--- config.mk ---
export PLATFORM = ihp-sg13g2
export DESIGN_NAME = decode_hazard_pipe
export DESIGN_NICKNAME = d
export VERILOG_FILES = /design/src/rtl/decode_pkg.sv /design/src/rtl/load_use_detector.sv /design/src/rtl/decode_hazard_pipe.sv
export SDC_FILE = /design/constraint.sdc
export NUM_CORES = 1
export LEC_CHECK = 0
export ABC_CLOCK_PERIOD_IN_PS = 1800
export BUFFER_PORTS_ARGS = -buffer_cell sg13g2_buf_2
export CAP_MARGIN = 0
export CORE_MARGIN = 35
export CORE_UTILIZATION = 52
export CTS_BUF_LIST = sg13g2_buf_4
export DETAILED_ROUTE_END_ITERATION = 8
export HOLD_SLACK_MARGIN = 0.03
export PLACE_DENSITY = 0.89
export SETUP_SLACK_MARGIN = 0.2
export SYNTH_ARGS = -nofsm -noshare
export SYNTH_HDL_FRONTEND = slang
export SYNTH_SLANG_ARGS = --single-unit
export TNS_END_PERCENT = 50
--- constraint.sdc ---
create_clock -name i_clk -period 1.8 [get_ports i_clk]
set_input_delay 0.36 -clock i_clk [delete_from_list [all_inputs] [get_ports i_clk]]
set_output_delay 0.36 -clock i_clk [all_outputs]
set_load 0.05 [all_outputs]
--- src/rtl/decode_pkg.sv ---
// decode_pkg: shared constants and types for the ID/EX stage.
//   NOP_INST  - canonical RV32I nop (addi x0, x0, 0) loaded into EX on a bubble
//   CTRL_NOP  - all-zero control bundle; consumers slice it to their CTRL_W
//   lu_state_e - load-use sequencer states
package decode_pkg;

  localparam logic [31:0] NOP_INST   = 32'h0000_0013;
  localparam int          CTRL_W_MAX = 64;
  localparam logic [CTRL_W_MAX-1:0] CTRL_NOP = '0;

  typedef enum logic {
    IDLE  = 1'b0,
    STALL = 1'b1
  } lu_state_e;

endpackage

--- src/rtl/load_use_detector.sv ---
// load_use_detector: compares the Decode source registers against a load
// sitting in EX and sequences LOAD_LAT bubbles per hazard.
// Ports:
//   i_clk, i_rst_n           clock, async active-low reset
//   i_id_vld                 Decode holds a valid instruction
//   i_rs1_addr, i_rs2_addr   Decode source register addresses
//   i_use_rs1, i_use_rs2     Decode instruction reads rs1 / rs2
//   i_ex_vld, i_ex_is_load   current EX register contents
//   i_ex_rd_addr             destination of the instruction in EX
//   i_ex_flush, i_ex_stall   redirect / backend hold from Execute
//   o_id_stall               hold PC and IF/ID (combinational)
//   o_load_bubble            this edge inserts a counted load-use bubble
//
// state | meaning
// IDLE  | no load-use sequence in progress; hazard compare active
// STALL | extra bubbles for a multi-cycle load; rem bubbles still owed
module load_use_detector
  import decode_pkg::*;
#(
  parameter int LOAD_LAT = 1
) (
  input  logic       i_clk,
  input  logic       i_rst_n,
  input  logic       i_id_vld,
  input  logic [4:0] i_rs1_addr,
  input  logic [4:0] i_rs2_addr,
  input  logic       i_use_rs1,
  input  logic       i_use_rs2,
  input  logic       i_ex_vld,
  input  logic       i_ex_is_load,
  input  logic [4:0] i_ex_rd_addr,
  input  logic       i_ex_flush,
  input  logic       i_ex_stall,
  output logic       o_id_stall,
  output logic       o_load_bubble
);

  localparam int REM_W = $clog2(LOAD_LAT + 1);

  lu_state_e        state_q, state_d;
  logic [REM_W-1:0] rem_q, rem_d;
  logic             hazard;

  assign hazard = i_id_vld & i_ex_vld & i_ex_is_load & (i_ex_rd_addr != 5'd0) &
                  ((i_use_rs1 & (i_rs1_addr == i_ex_rd_addr)) |
                   (i_use_rs2 & (i_rs2_addr == i_ex_rd_addr)));

  always_ff @(posedge i_clk or negedge i_rst_n) begin
    if (!i_rst_n) begin
      state_q <= IDLE;
      rem_q   <= '0;
    end else begin
      state_q <= state_d;
      rem_q   <= rem_d;
    end
  end

  always_comb begin
    state_d       = state_q;
    rem_d         = rem_q;
    o_id_stall    = 1'b0;
    o_load_bubble = 1'b0;
    if (i_ex_flush) begin
      state_d = IDLE;
      rem_d   = '0;
    end else if (i_ex_stall) begin
      o_id_stall = 1'b1;
    end else begin
      unique case (state_q)
        IDLE: begin
          if (hazard) begin
            o_id_stall    = 1'b1;
            o_load_bubble = 1'b1;
            // The first bubble is inserted here; STALL covers the rest.
            if (LOAD_LAT > 1) begin
              state_d = STALL;
              rem_d   = REM_W'(LOAD_LAT - 1);
            end
          end
        end
        STALL: begin
          // The load has already left EX, so no hazard re-check here.
          o_id_stall    = 1'b1;
          o_load_bubble = 1'b1;
          rem_d         = rem_q - REM_W'(1);
          if (rem_q == REM_W'(1)) state_d = IDLE;
        end
        default: state_d = IDLE;
      endcase
    end
  end

endmodule

--- src/rtl/decode_hazard_pipe.sv ---
// decode_hazard_pipe: ID/EX pipeline register with WB->ID bypass and
// load-use bubble insertion.
// Ports:
//   i_clk, i_rst_n                 clock, async active-low reset
//   i_id_*                         Decode bundle (pc, inst, ctrl, imm, rs data,
//                                  rs use flags, is_load, valid)
//   i_wb_rd_addr/_data/_wren       Writeback register-file write port
//   i_ex_flush                     redirect from Execute (bubble, cancel stall)
//   i_ex_stall                     backend hold (freeze everything)
//   o_ex_*                         registered Execute bundle
//   o_id_stall                     hold PC and IF/ID (combinational)
//   o_bubble_cnt                   saturating count of load-use bubbles
module decode_hazard_pipe
  import decode_pkg::*;
#(
  parameter int XLEN     = 32,
  parameter int CTRL_W   = 16,
  parameter int LOAD_LAT = 1,
  parameter int CNT_W    = 16
) (
  input  logic              i_clk,
  input  logic              i_rst_n,
  input  logic              i_id_vld,
  input  logic [XLEN-1:0]   i_id_pc,
  input  logic [31:0]       i_id_inst,
  input  logic [CTRL_W-1:0] i_id_ctrl,
  input  logic [XLEN-1:0]   i_id_imm,
  input  logic [XLEN-1:0]   i_id_rs1_data,
  input  logic [XLEN-1:0]   i_id_rs2_data,
  input  logic              i_id_use_rs1,
  input  logic              i_id_use_rs2,
  input  logic              i_id_is_load,
  input  logic [4:0]        i_wb_rd_addr,
  input  logic [XLEN-1:0]   i_wb_rd_data,
  input  logic              i_wb_rd_wren,
  input  logic              i_ex_flush,
  input  logic              i_ex_stall,
  output logic              o_ex_vld,
  output logic [XLEN-1:0]   o_ex_pc,
  output logic [31:0]       o_ex_inst,
  output logic [CTRL_W-1:0] o_ex_ctrl,
  output logic [XLEN-1:0]   o_ex_imm,
  output logic [XLEN-1:0]   o_ex_rs1_data,
  output logic [XLEN-1:0]   o_ex_rs2_data,
  output logic              o_ex_is_load,
  output logic              o_id_stall,
  output logic [CNT_W-1:0]  o_bubble_cnt
);

  logic [4:0]      rs1_addr, rs2_addr;
  logic [XLEN-1:0] rs1_byp, rs2_byp;
  logic            load_bubble;

  assign rs1_addr = i_id_inst[19:15];
  assign rs2_addr = i_id_inst[24:20];

  // The regfile write lands on the same edge we register, so forward it here.
  assign rs1_byp = (i_wb_rd_wren && (i_wb_rd_addr != 5'd0) && (i_wb_rd_addr == rs1_addr))
                   ? i_wb_rd_data : i_id_rs1_data;
  assign rs2_byp = (i_wb_rd_wren && (i_wb_rd_addr != 5'd0) && (i_wb_rd_addr == rs2_addr))
                   ? i_wb_rd_data : i_id_rs2_data;

  load_use_detector #(.LOAD_LAT(LOAD_LAT)) u_lud (
    .i_clk         (i_clk),
    .i_rst_n       (i_rst_n),
    .i_id_vld      (i_id_vld),
    .i_rs1_addr    (rs1_addr),
    .i_rs2_addr    (rs2_addr),
    .i_use_rs1     (i_id_use_rs1),
    .i_use_rs2     (i_id_use_rs2),
    .i_ex_vld      (o_ex_vld),
    .i_ex_is_load  (o_ex_is_load),
    .i_ex_rd_addr  (o_ex_inst[11:7]),
    .i_ex_flush    (i_ex_flush),
    .i_ex_stall    (i_ex_stall),
    .o_id_stall    (o_id_stall),
    .o_load_bubble (load_bubble)
  );

  always_ff @(posedge i_clk or negedge i_rst_n) begin
    if (!i_rst_n) begin
      o_ex_vld      <= 1'b0;
      o_ex_pc       <= '0;
      o_ex_inst     <= NOP_INST;
      o_ex_ctrl     <= CTRL_NOP[CTRL_W-1:0];
      o_ex_imm      <= '0;
      o_ex_rs1_data <= '0;
      o_ex_rs2_data <= '0;
      o_ex_is_load  <= 1'b0;
      o_bubble_cnt  <= '0;
    end else if (i_ex_flush || (!i_ex_stall && load_bubble)) begin
      o_ex_vld      <= 1'b0;
      o_ex_pc       <= '0;
      o_ex_inst     <= NOP_INST;
      o_ex_ctrl     <= CTRL_NOP[CTRL_W-1:0];
      o_ex_imm      <= '0;
      o_ex_rs1_data <= '0;
      o_ex_rs2_data <= '0;
      o_ex_is_load  <= 1'b0;
      // Flush bubbles are not load-use bubbles and are not counted.
      if (!i_ex_flush && (o_bubble_cnt != '1))
        o_bubble_cnt <= o_bubble_cnt + CNT_W'(1);
    end else if (!i_ex_stall) begin
      o_ex_vld      <= i_id_vld;
      o_ex_pc       <= i_id_pc;
      o_ex_inst     <= i_id_inst;
      o_ex_ctrl     <= i_id_ctrl;
      o_ex_imm      <= i_id_imm;
      o_ex_rs1_data <= rs1_byp;
      o_ex_rs2_data <= rs2_byp;
      o_ex_is_load  <= i_id_is_load;
    end
  end

endmodule

==> qor.txt, run 1 <==
status: finished with violations
violated checks: max-fanout violations
final WL: 56.7 mm
worst setup margin: 0.0571 ns
GRT Total Usage: 0.106
post-synth cell types: 34
mux contribution to synthesized area: 0.0737
Clock Tree Buf Depth: 3
TritonCTS clock tree: built
Port Buf Inserts: 416
Final HPWL DP: 46.6 mm
I/O pins: 417
Layout fillers: 1492
Syn Nets: 1180
cell row count: 48
initial antenna violation count: 0
CP Launch Type: flip-flop
#FFs+latches synth: 196
min-delay worst type: in2reg
Sink Count: 196
Core Region: 33700 sq um
max cap viols: 0
Seq/Total Area, Yosys: 0.535
H-tree depth: 5
initial core utilization: 0.533
worst r2r src: o_ex_inst[8]$_DFFE_PN0P_
Post-synth top cells: dfrbpq_1 (196), nand2_1 (121), o21ai_1 (118)
Hold Buf Count CTS: 0
Compound-Gate Fraction of Synth Area: 0.0622
DR pass1 iterations: 5
largest family of logic cells by synthesized area: simple AND/OR/NAND/NOR gates
Clock Pin Slew Worst Setup and Hold Paths: 0.05 ns
vias in the first global route: 8991
Area Overhead vs Synth: 28.5%
CTS buffer count: 49
Reg2Reg Depth: 13
via-per-instance ratio: 5.90
Wirelength per Cell: 37.0 um
Final Hold Vio Count: 0
Root Buffer: buf_4
share of layout cells above drive strength 1: 0.471
most frequent cell after synthesis: dfrbpq_1
Synth Cell Area: 18000 sq um
Main synth FF type: dfrbpq_1
final core area utilization: 0.685
Yosys Warn Count: 1
worst-skew pair later-pin latency: 0.41 ns
post-synthesis simple-gate area fraction: 0.200
Critical Path Sink Type: primary output
CP Class: reg2out
Slew Limit Headroom: 0.883
first-pass GRT wire length: 76.4 mm
Pwr Density: 425 nW/um^2
GPL Wtd Cong: 0.627
xor and xnor fraction of the mapped netlist area: 0.0259
max-slew violations: 0
cells after synthesis: 958
DRT antenna net count: 0
min-delay src: i_id_inst[4]
die width: 256 um
1st-iter DRT viols: 628
die height: 256 um
Via Count: 9044
Setup violations, final: 0
Tapcells: 0
CP arrival: 1.38 ns
RSZ-0062 raised after global routing: true
VDD IR max: 7.08 mV
CP startpoint: o_ex_inst[11]$_DFFE_PN0P_
ant diodes: 0
Worst Tran Pin Value: 0.293 ns
static leakage: 856 nW
Avg Cell Area, Syn: 18.8 sq um
Layout Nets: 1752
largest net degree at the start of global routing: 17
fmax: 574 MHz
max-fanout violation count: 1
area leader, netlist: dfrbpq_1
DP Worst Slack: -0.340 ns
Placed Cells: 1456
post-route insts no fill: 1534
crit path max fanout: 5
largest cells by area after synthesis: dfrbpq_1 (53%), mux2_2 (6.7%), o21ai_1 (6.0%), nor3_2 (5.5%), nand2_1 (4.9%)
drc violations: 0
Critical Path RT: 1.44 ns
Tmin final: 1.74 ns
clk_skew: 0.0190 ns
gr ovfl total: 0
Synth top area share: 0.535
Hold Path Depth: 2
Die Area: 65500 sq um
Tcrit/Tclk final: 0.968
==> flip-flops by register name (all words and copies together) (netlist names), 16 cells and up <==
register and cells:
o_ex_imm 32, o_ex_inst 32, o_ex_pc 32, o_ex_rs1_data 32
o_ex_rs2_data 32, o_bubble_cnt 16, o_ex_ctrl 16
==> cells by family after synthesis <==
| logic type | Yosys count |
|---|---|
| buf+inv | 176 |
| xor+xnor | 32 |
| simple gates | 365 |
| compound gates | 122 |
| mux | 67 |
| flops | 196 |
==> layout make-up <==
class / instances / area [sq um] / share of cell area
sequential: 196 / 9610 / 0.416
timing repair buffer: 580 / 5550 / 0.241
inverter: 117 / 639 / 0.0277
clock inverter: 6 / 32.7 / 0.00141
clock buffer: 49 / 711 / 0.0308
multi-input combinational: 586 / 6540 / 0.283
==> repair_timing <==
item	CTS	global route
setup buffers	8	15
pin swaps	6	33
setup endpoints to repair	16	166
resized for setup	10	52
==> worst max-delay path, cell delays in order (launching register included) <==
cell,delay [ns]
dfrbpq_2,0.22
xor2_1,0.13
nor4_2,0.14
a22oi_1,0.09
o21ai_1,0.16
nor2_1,0.08
nor2_2,0.07
buf_8,0.10
==> layer usage <==
layer	vias to the layer above	share of wire	wire length [um]	track usage
Metal1	4392	-	-	-
Metal2	4330	0.51	29200	0.261
Metal3	320	0.45	25300	0.171
Metal4	2	0.041	2300	0.00326
Metal5	-	0.000053	3	0
==> per-stage QoR <==
stage          instance area [sq um]  power [W]  hold WS (ns)  setup TNS, ns
2_1_floorplan                  18000    0.00714         0.254              0
3_3_place_gp                   21700    0.00766         0.263              0
3_5_place_dp                   21800    0.00771         0.275          -3.03
4_1_cts                        22600    0.00972        0.0841              0
5_1_grt                        23100     0.0101        0.0634        -0.0934
6_report                       23100    0.00980         0.102              0
==> final timing paths <==
kind	slack, ns	to
max	0.06	o_id_stall
min	0.10	o_ex_inst[4]$_DFFE_PN1P_
max reg2reg	0.12	o_ex_rs1_data[21]$_DFFE_PN0P_
min reg2reg	0.29	o_ex_ctrl[3]$_DFFE_PN0P_
max in group asynchronous	1.01	o_ex_imm[23]$_DFFE_PN0P_
min in group asynchronous	0.38	o_ex_rs1_data[27]$_DFFE_PN0P_
==> where the power goes <==
part | switching [W] | internal [W]
combinational | 0.000948 | 0.000531
sequential | 0.0000904 | 0.00614
clock | 0.00109 | 0.00101
total | 0.00212 | 0.00768
==> layout by cell type, fill, tap and decap left out <==
master / count
buf_16: 2
dfrbpq_2: 5
buf_8: 23
nand2b_1: 4
mux2_2: 60
inv_1: 122
nor3_1: 3
or4_1: 1
o21ai_1: 118
mux2_1: 7
nand4_1: 10
nor2_1: 74
and2_1: 6
xnor2_1: 20
buf_4: 63
nand2b_2: 1
and3_2: 3
dfrbpq_1: 191
buf_2: 436
and3_1: 1
nand3_1: 9
nand2_1: 121
xor2_1: 12
a21oi_1: 1
nor2_2: 61
a21o_2: 1
a22oi_1: 1
and4_1: 1
nor2b_1: 3
buf_1: 105
a21o_1: 1
nor3_2: 62
nor4_2: 5
inv_2: 1
No activity file was read; power rests on OpenSTA's default activity.
==> run 2, diff against run 1 <==
RECOVER_POWER = 50   (was default)
==> run 2 against run 1 <==
Against the previous run:
- the run still ends with max-fanout violations unresolved
- clock power is essentially flat
- setup slack lost 0.0088 ns
- final cell count is the same
- critical path type unchanged
==> qor.txt, run 2 (same netlist as run 1, synthesis figures left out) <==
final WL: 56.6 mm
CP Launch Type: flip-flop
fmax: 571 MHz
GPL Wtd Cong: 0.627
Tmin final: 1.75 ns
Reg2Reg Depth: 13
Critical Path Max Stage Delay: 0.22 ns
Tapcells: 0
Worst Tran Pin Value: 0.296 ns
Final HPWL DP: 46.6 mm
Clock Pin Slew Worst Setup and Hold Paths: 0.05 ns
TNS Setup: 0 ns
Via Count: 9017
drc violations: 0
Setup violations, final: 0
Critical Path Sink Type: primary output
worst-skew pair later-pin latency: 0.40 ns
TritonCTS clock tree: built
Area Overhead vs Synth: 27.3%
first-pass GRT wire length: 76.4 mm
largest net degree at the start of global routing: 17
Layout Nets: 1752
VDD IR max: 6.33 mV
CP arrival: 1.39 ns
die width: 256 um
Critical Path RT: 1.44 ns
via-per-instance ratio: 5.88
DR pass1 iterations: 5
min-delay src: i_id_inst[4]
worst r2r src: o_ex_inst[8]$_DFFE_PN0P_
initial antenna violation count: 0
max-fanout violation count: 1
final core area utilization: 0.679
H-tree depth: 5
Core Region: 33700 sq um
crit path max fanout: 5
commonest cells after routing, fill and taps aside: buf_2 (337), buf_1 (206), dfrbpq_1 (191)
share of layout cells above drive strength 1: 0.405
post-route insts no fill: 1534
Pwr Density: 427 nW/um^2
Tcrit/Tclk final: 0.973
CP Class: reg2out
Sink Count: 196
hold path endpoint: o_ex_inst[4]$_DFFE_PN1P_
commonest non-fill, non-tap cell in the layout: buf_2
ant diodes: 0
Slew Limit Headroom: 0.882
Placed Cells: 1456
reg-to-reg slack, setup: 0.11 ns
DRT antenna net count: 0
status: finished with violations
I/O pins: 417
CTS buffer count: 49
1st-iter DRT viols: 696
GRT Total Usage: 0.106
Slowest-stage cell, CP: dfrbpq_2
min-delay worst type: in2reg
static leakage: 853 nW
max-slew violations: 0
FF-to-FF End: o_ex_rs1_data[21]$_DFFE_PN0P_
Clock Tree Buf Depth: 3
gr ovfl total: 0
Root Buffer: buf_4
Die Area: 65500 sq um
CP startpoint: o_ex_inst[11]$_DFFE_PN0P_
Hold Path Depth: 2
cell row count: 48
initial core utilization: 0.533
vias in the first global route: 8991
Port Buf Inserts: 416
Final Hold Vio Count: 0
post-place instance area: 21800 sq um
violated checks: max-fanout violations
clk_skew: 0.0186 ns
CP Cell Sequence: xor2_1 -> nor4_2 -> a22oi_1 -> o21ai_1 -> nor2_1 -> nor2_2 -> buf_8
cell area after layout: 22900 sq um
max cap viols: 0
RSZ-0062 raised after global routing: true
die height: 256 um
Wirelength per Cell: 36.9 um
-- run 2: layout make-up --
type	count	area, sq um
clock inverters	6	32.7
inverters	117	639
multi-input cells	586	6540
flip-flops and latches	196	9610
repair buffers	580	5340
clock buffers	49	711
fillers	1549	10800
-- run 2: worst max-delay path: cells and delay by family (launching register included) --
family	cells	cell delay [ns]
AND/OR/NAND/NOR	3	0.29
flip-flops	1	0.22
AO/OA/AOI/OAI	2	0.26
buffers and inverters	1	0.10
XOR/XNOR	1	0.13
-- run 2: through the flow --
stage	hold WS, ns	total power (W)	worst slack (ns)
3_5_place_dp	0.275	0.00771	-0.340
4_1_cts	0.0841	0.00972	0.0175
5_1_grt	0.0634	0.0100	-0.0934
6_report	0.110	0.00976	0.0483
2_1_floorplan	0.254	0.00714	0.201
3_3_place_gp	0.263	0.00766	0.0542
-- run 2: what timing repair did --
item,in CTS,in global routing
pin swaps,6,33
resized for setup,10,52
setup buffers,8,15
hold buffers,0,0
endpoints found under the setup margin,16,166
-- run 2: how the worst max path moves through the flow --
stage,to
after global placement,o_ex_rs1_data[0]$_DFFE_PN0P_
after floorplan,o_id_stall
final,o_id_stall
after global routing,o_id_stall
after detailed placement,o_ex_rs1_data[29]$_DFFE_PN0P_
after CTS,o_id_stall
-- run 2: power by group --
group | switching (W) | internal, W
Clock | 0.00108 | 0.00101
Combinational | 0.000946 | 0.000497
Sequential | 0.0000883 | 0.00614
-- run 2: layer usage --
metal   vias up  global-route usage  wire (um)
Metal5        -                   0         22
Metal4        2             0.00326       2200
Metal3      333               0.171      25200
Metal2     4296               0.261      29200
Metal1     4386                   -          -
==> run 3, diff against run 2 <==
ABC_CLOCK_PERIOD_IN_PS = default   (was 1800)
CORE_UTILIZATION = 40   (was 52)
PLACE_DENSITY = 0.73   (was 0.89)
SYNTH_HIERARCHICAL = 1   (was default)
==> run 3 against run 2 <==
Against the previous run:
- the flow still finishes with violations (max-fanout violations)
- combinational power shrank 5%
- sequential share of layout area rose by 0.23 points
- non-clock buffer count grew 42
- fmax grew 5.8%
- clock skew decreased by 0.0072 ns
- first-iteration DRC count decreased by 25%
- die area is 14% higher
- routed wire length decreased by 4.2%
- largest power group unchanged
==> qor.txt, run 3 <==
status: finished with violations
cell row count: 52
clk_skew: 0.0114 ns
gr ovfl total: 0
max-slew violations: 0
largest cells by area after synthesis: dfrbpq_1 (58%), a22oi_1 (7.4%), nand2_1 (6.2%), a21o_1 (5.0%), nand4_1 (4.6%)
Critical Path Max Stage Delay: 0.21 ns
Clock power frac: 0.216
fmax: 604 MHz
Critical Path Sink Type: primary output
Via Count: 8957
Hold Buf Count CTS: 0
CP arrival: 1.30 ns
die height: 273 um
DRT antenna net count: 0
Clock Tree Buf Depth: 3
worst setup margin: 0.144 ns
Syn Nets: 1160
GRT Total Usage: 0.0911
DR pass1 iterations: 4
Area Overhead vs Synth: 37.8%
1st-iter DRT viols: 522
Layout fillers: 2197
Sink Count: 196
Tcrit/Tclk final: 0.920
max-fanout violation count: 1
Tmin final: 1.66 ns
Worst Tran Pin Value: 0.321 ns
Die Area: 74600 sq um
Pwr Density: 424 nW/um^2
CP Cell Sequence: xor2_1 -> nor4_2 -> a22oi_1 -> o21ai_1 -> buf_4
delay-heaviest family, CP: compound AO/OA/AOI/OAI gates
die width: 273 um
Wirelength per Cell: 35.3 um
Tapcells: 0
Critical Path RT: 1.44 ns
Core Region: 39900 sq um
post-layout total power: 0.00964 W
via-per-instance ratio: 5.84
Port Buf Inserts: 416
min-delay worst type: in2reg
VDD IR max: 20.6 mV
Final Hold Vio Count: 0
Flop pwr share: 0.642
Avg Cell Area, Syn: 17.6 sq um
crit path max fanout: 3
Synth Cell Area: 16500 sq um
I/O pins: 417
RSZ-0062 raised after global routing: true
ant diodes: 0
cells after synthesis: 938
Slowest-stage cell, CP: dfrbpq_2
violated checks: max-fanout violations
vias in the first global route: 9243
Final HPWL DP: 45.6 mm
Setup violations, final: 0
DP Worst Slack: -0.246 ns
Buf/Inv on CP: 1
area leader, netlist: dfrbpq_1
Layout Nets: 1755
commonest non-fill, non-tap cell in the layout: buf_2
drc violations: 0
largest net degree at the start of global routing: 17
Yosys Warn Count: 4
TritonCTS clock tree: built
most frequent cell after synthesis: dfrbpq_1
initial antenna violation count: 0
Seq/Total Area, Yosys: 0.582
CTS buffer count: 49
area of the multi-input gates: 5570 sq um
worst-skew pair later-pin latency: 0.38 ns
internal power: 0.00762 W
final WL: 54.2 mm
Slew Limit Headroom: 0.872
GPL Wtd Cong: 0.646
Post-synth top cells: dfrbpq_1 (196), nand2_1 (140), inv_1 (121)
Main synth FF type: dfrbpq_1
combinational power share: 0.142
Synth top area share: 0.582
max cap viols: 0
Clock Pin Slew Worst Setup and Hold Paths: 0.05 ns
#FFs+latches synth: 196
register area: 9610 sq um
first-pass GRT wire length: 74.3 mm
post-synth cell types: 29
Sw Share: 0.210
CP Launch Type: flip-flop
CP Class: reg2out
Root Buffer: buf_4
H-tree depth: 5
initial core utilization: 0.413
Switch Pwr: 0.00202 W
commonest cells after routing, fill and taps aside: buf_2 (344), buf_1 (220), dfrbpq_1 (191)
static leakage: 1220 nW
share of layout cells above drive strength 1: 0.308
==> run 3: power groups by stage <==
stage | Combinational [W] | Clock, W | Sequential [W]
4_1_cts | 0.00135 | 0.00211 | 0.00619
5_1_grt | 0.00145 | 0.00230 | 0.00620
2_1_floorplan | 0.000316 | 0 | 0.00662
6_report | 0.00137 | 0.00208 | 0.00619
3_3_place_gp | 0.00133 | 0 | 0.00627
3_5_place_dp | 0.00134 | 0 | 0.00627
==> run 3: worst reg2reg max path, stage delays in order, from the launching register on <==
cell	delay, ns
dfrbpq_2	0.21
buf_1	0.09
buf_8	0.08
nor4_2	0.14
nand2b_1	0.10
nand4_1	0.05
o21ai_1	0.07
buf_2	0.11
nor3_2	0.11
buf_8	0.15
buf_16	0.10
buf_1	0.08
nand2_1	0.06
a21o_1	0.12
nand3_1	0.05
==> run 3: final timing paths <==
kind / cells past startpoint / start / end / slack, ns
worst min register to register: 2 / o_ex_inst[1]$_DFFE_PN1P_ / o_ex_inst[1]$_DFFE_PN1P_ / 0.29
worst max register to register: 14 / o_ex_inst[7]$_DFFE_PN0P_ / o_ex_rs1_data[4]$_DFFE_PN0P_ / 0.16
worst max-delay path: 5 / o_ex_inst[7]$_DFFE_PN0P_ / o_id_stall / 0.14
min in group asynchronous: 2 / i_rst_n / o_ex_rs1_data[13]$_DFFE_PN0P_ / 0.47
max in group asynchronous: 4 / i_rst_n / o_ex_ctrl[1]$_DFFE_PN0P_ / 0.67
worst min-delay path: 2 / i_id_inst[1] / o_ex_inst[1]$_DFFE_PN1P_ / 0.12
==> run 3: layer usage <==
metal,track usage,wire (um),up-vias
Metal5,0,12,-
Metal1,-,-,4573
Metal4,0.00266,1550,2
Metal3,0.165,27300,208
Metal2,0.200,25400,4174
==> run 3: kinds of logic after synthesis <==
logic type,after synthesis,synth area share
buf+inv,199,0.0861
compound gates,190,0.131
simple gates,323,0.174
xor+xnor,29,0.0255
mux,1,0.00110
flops,196,0.582
==> run 3: final cells by class <==
cell class,instances,area share
inverter,121,0.0290
clock inverter,4,0.000957
clock buffer,49,0.0313
multi-input combinational,543,0.245
sequential,196,0.423
timing repair buffer,622,0.271
==> run 3: repair_timing <==
item,in CTS,in global routing
gates resized for setup,9,51
hold endpoints to repair,0,0
setup buffers,5,9
endpoints found under the setup margin,190,168
pin swaps,5,44
==> run 3: per-stage QoR <==
stage / setup TNS (ns) / cell area (sq um) / hold WS (ns) / util / cells
finish: 0 / 22700 / 0.115 / 0.570 / 1535
global route: 0 / 22700 / 0.0681 / 0.570 / 1535
CTS: 0 / 22400 / 0.0978 / 0.562 / 1526
detailed placement: -26.21 / 21600 / 0.279 / 0.541 / 1468
global placement: -19.43 / 21600 / 0.281 / 0.541 / 1467
floorplan: 0 / 16500 / 0.263 / - / 938
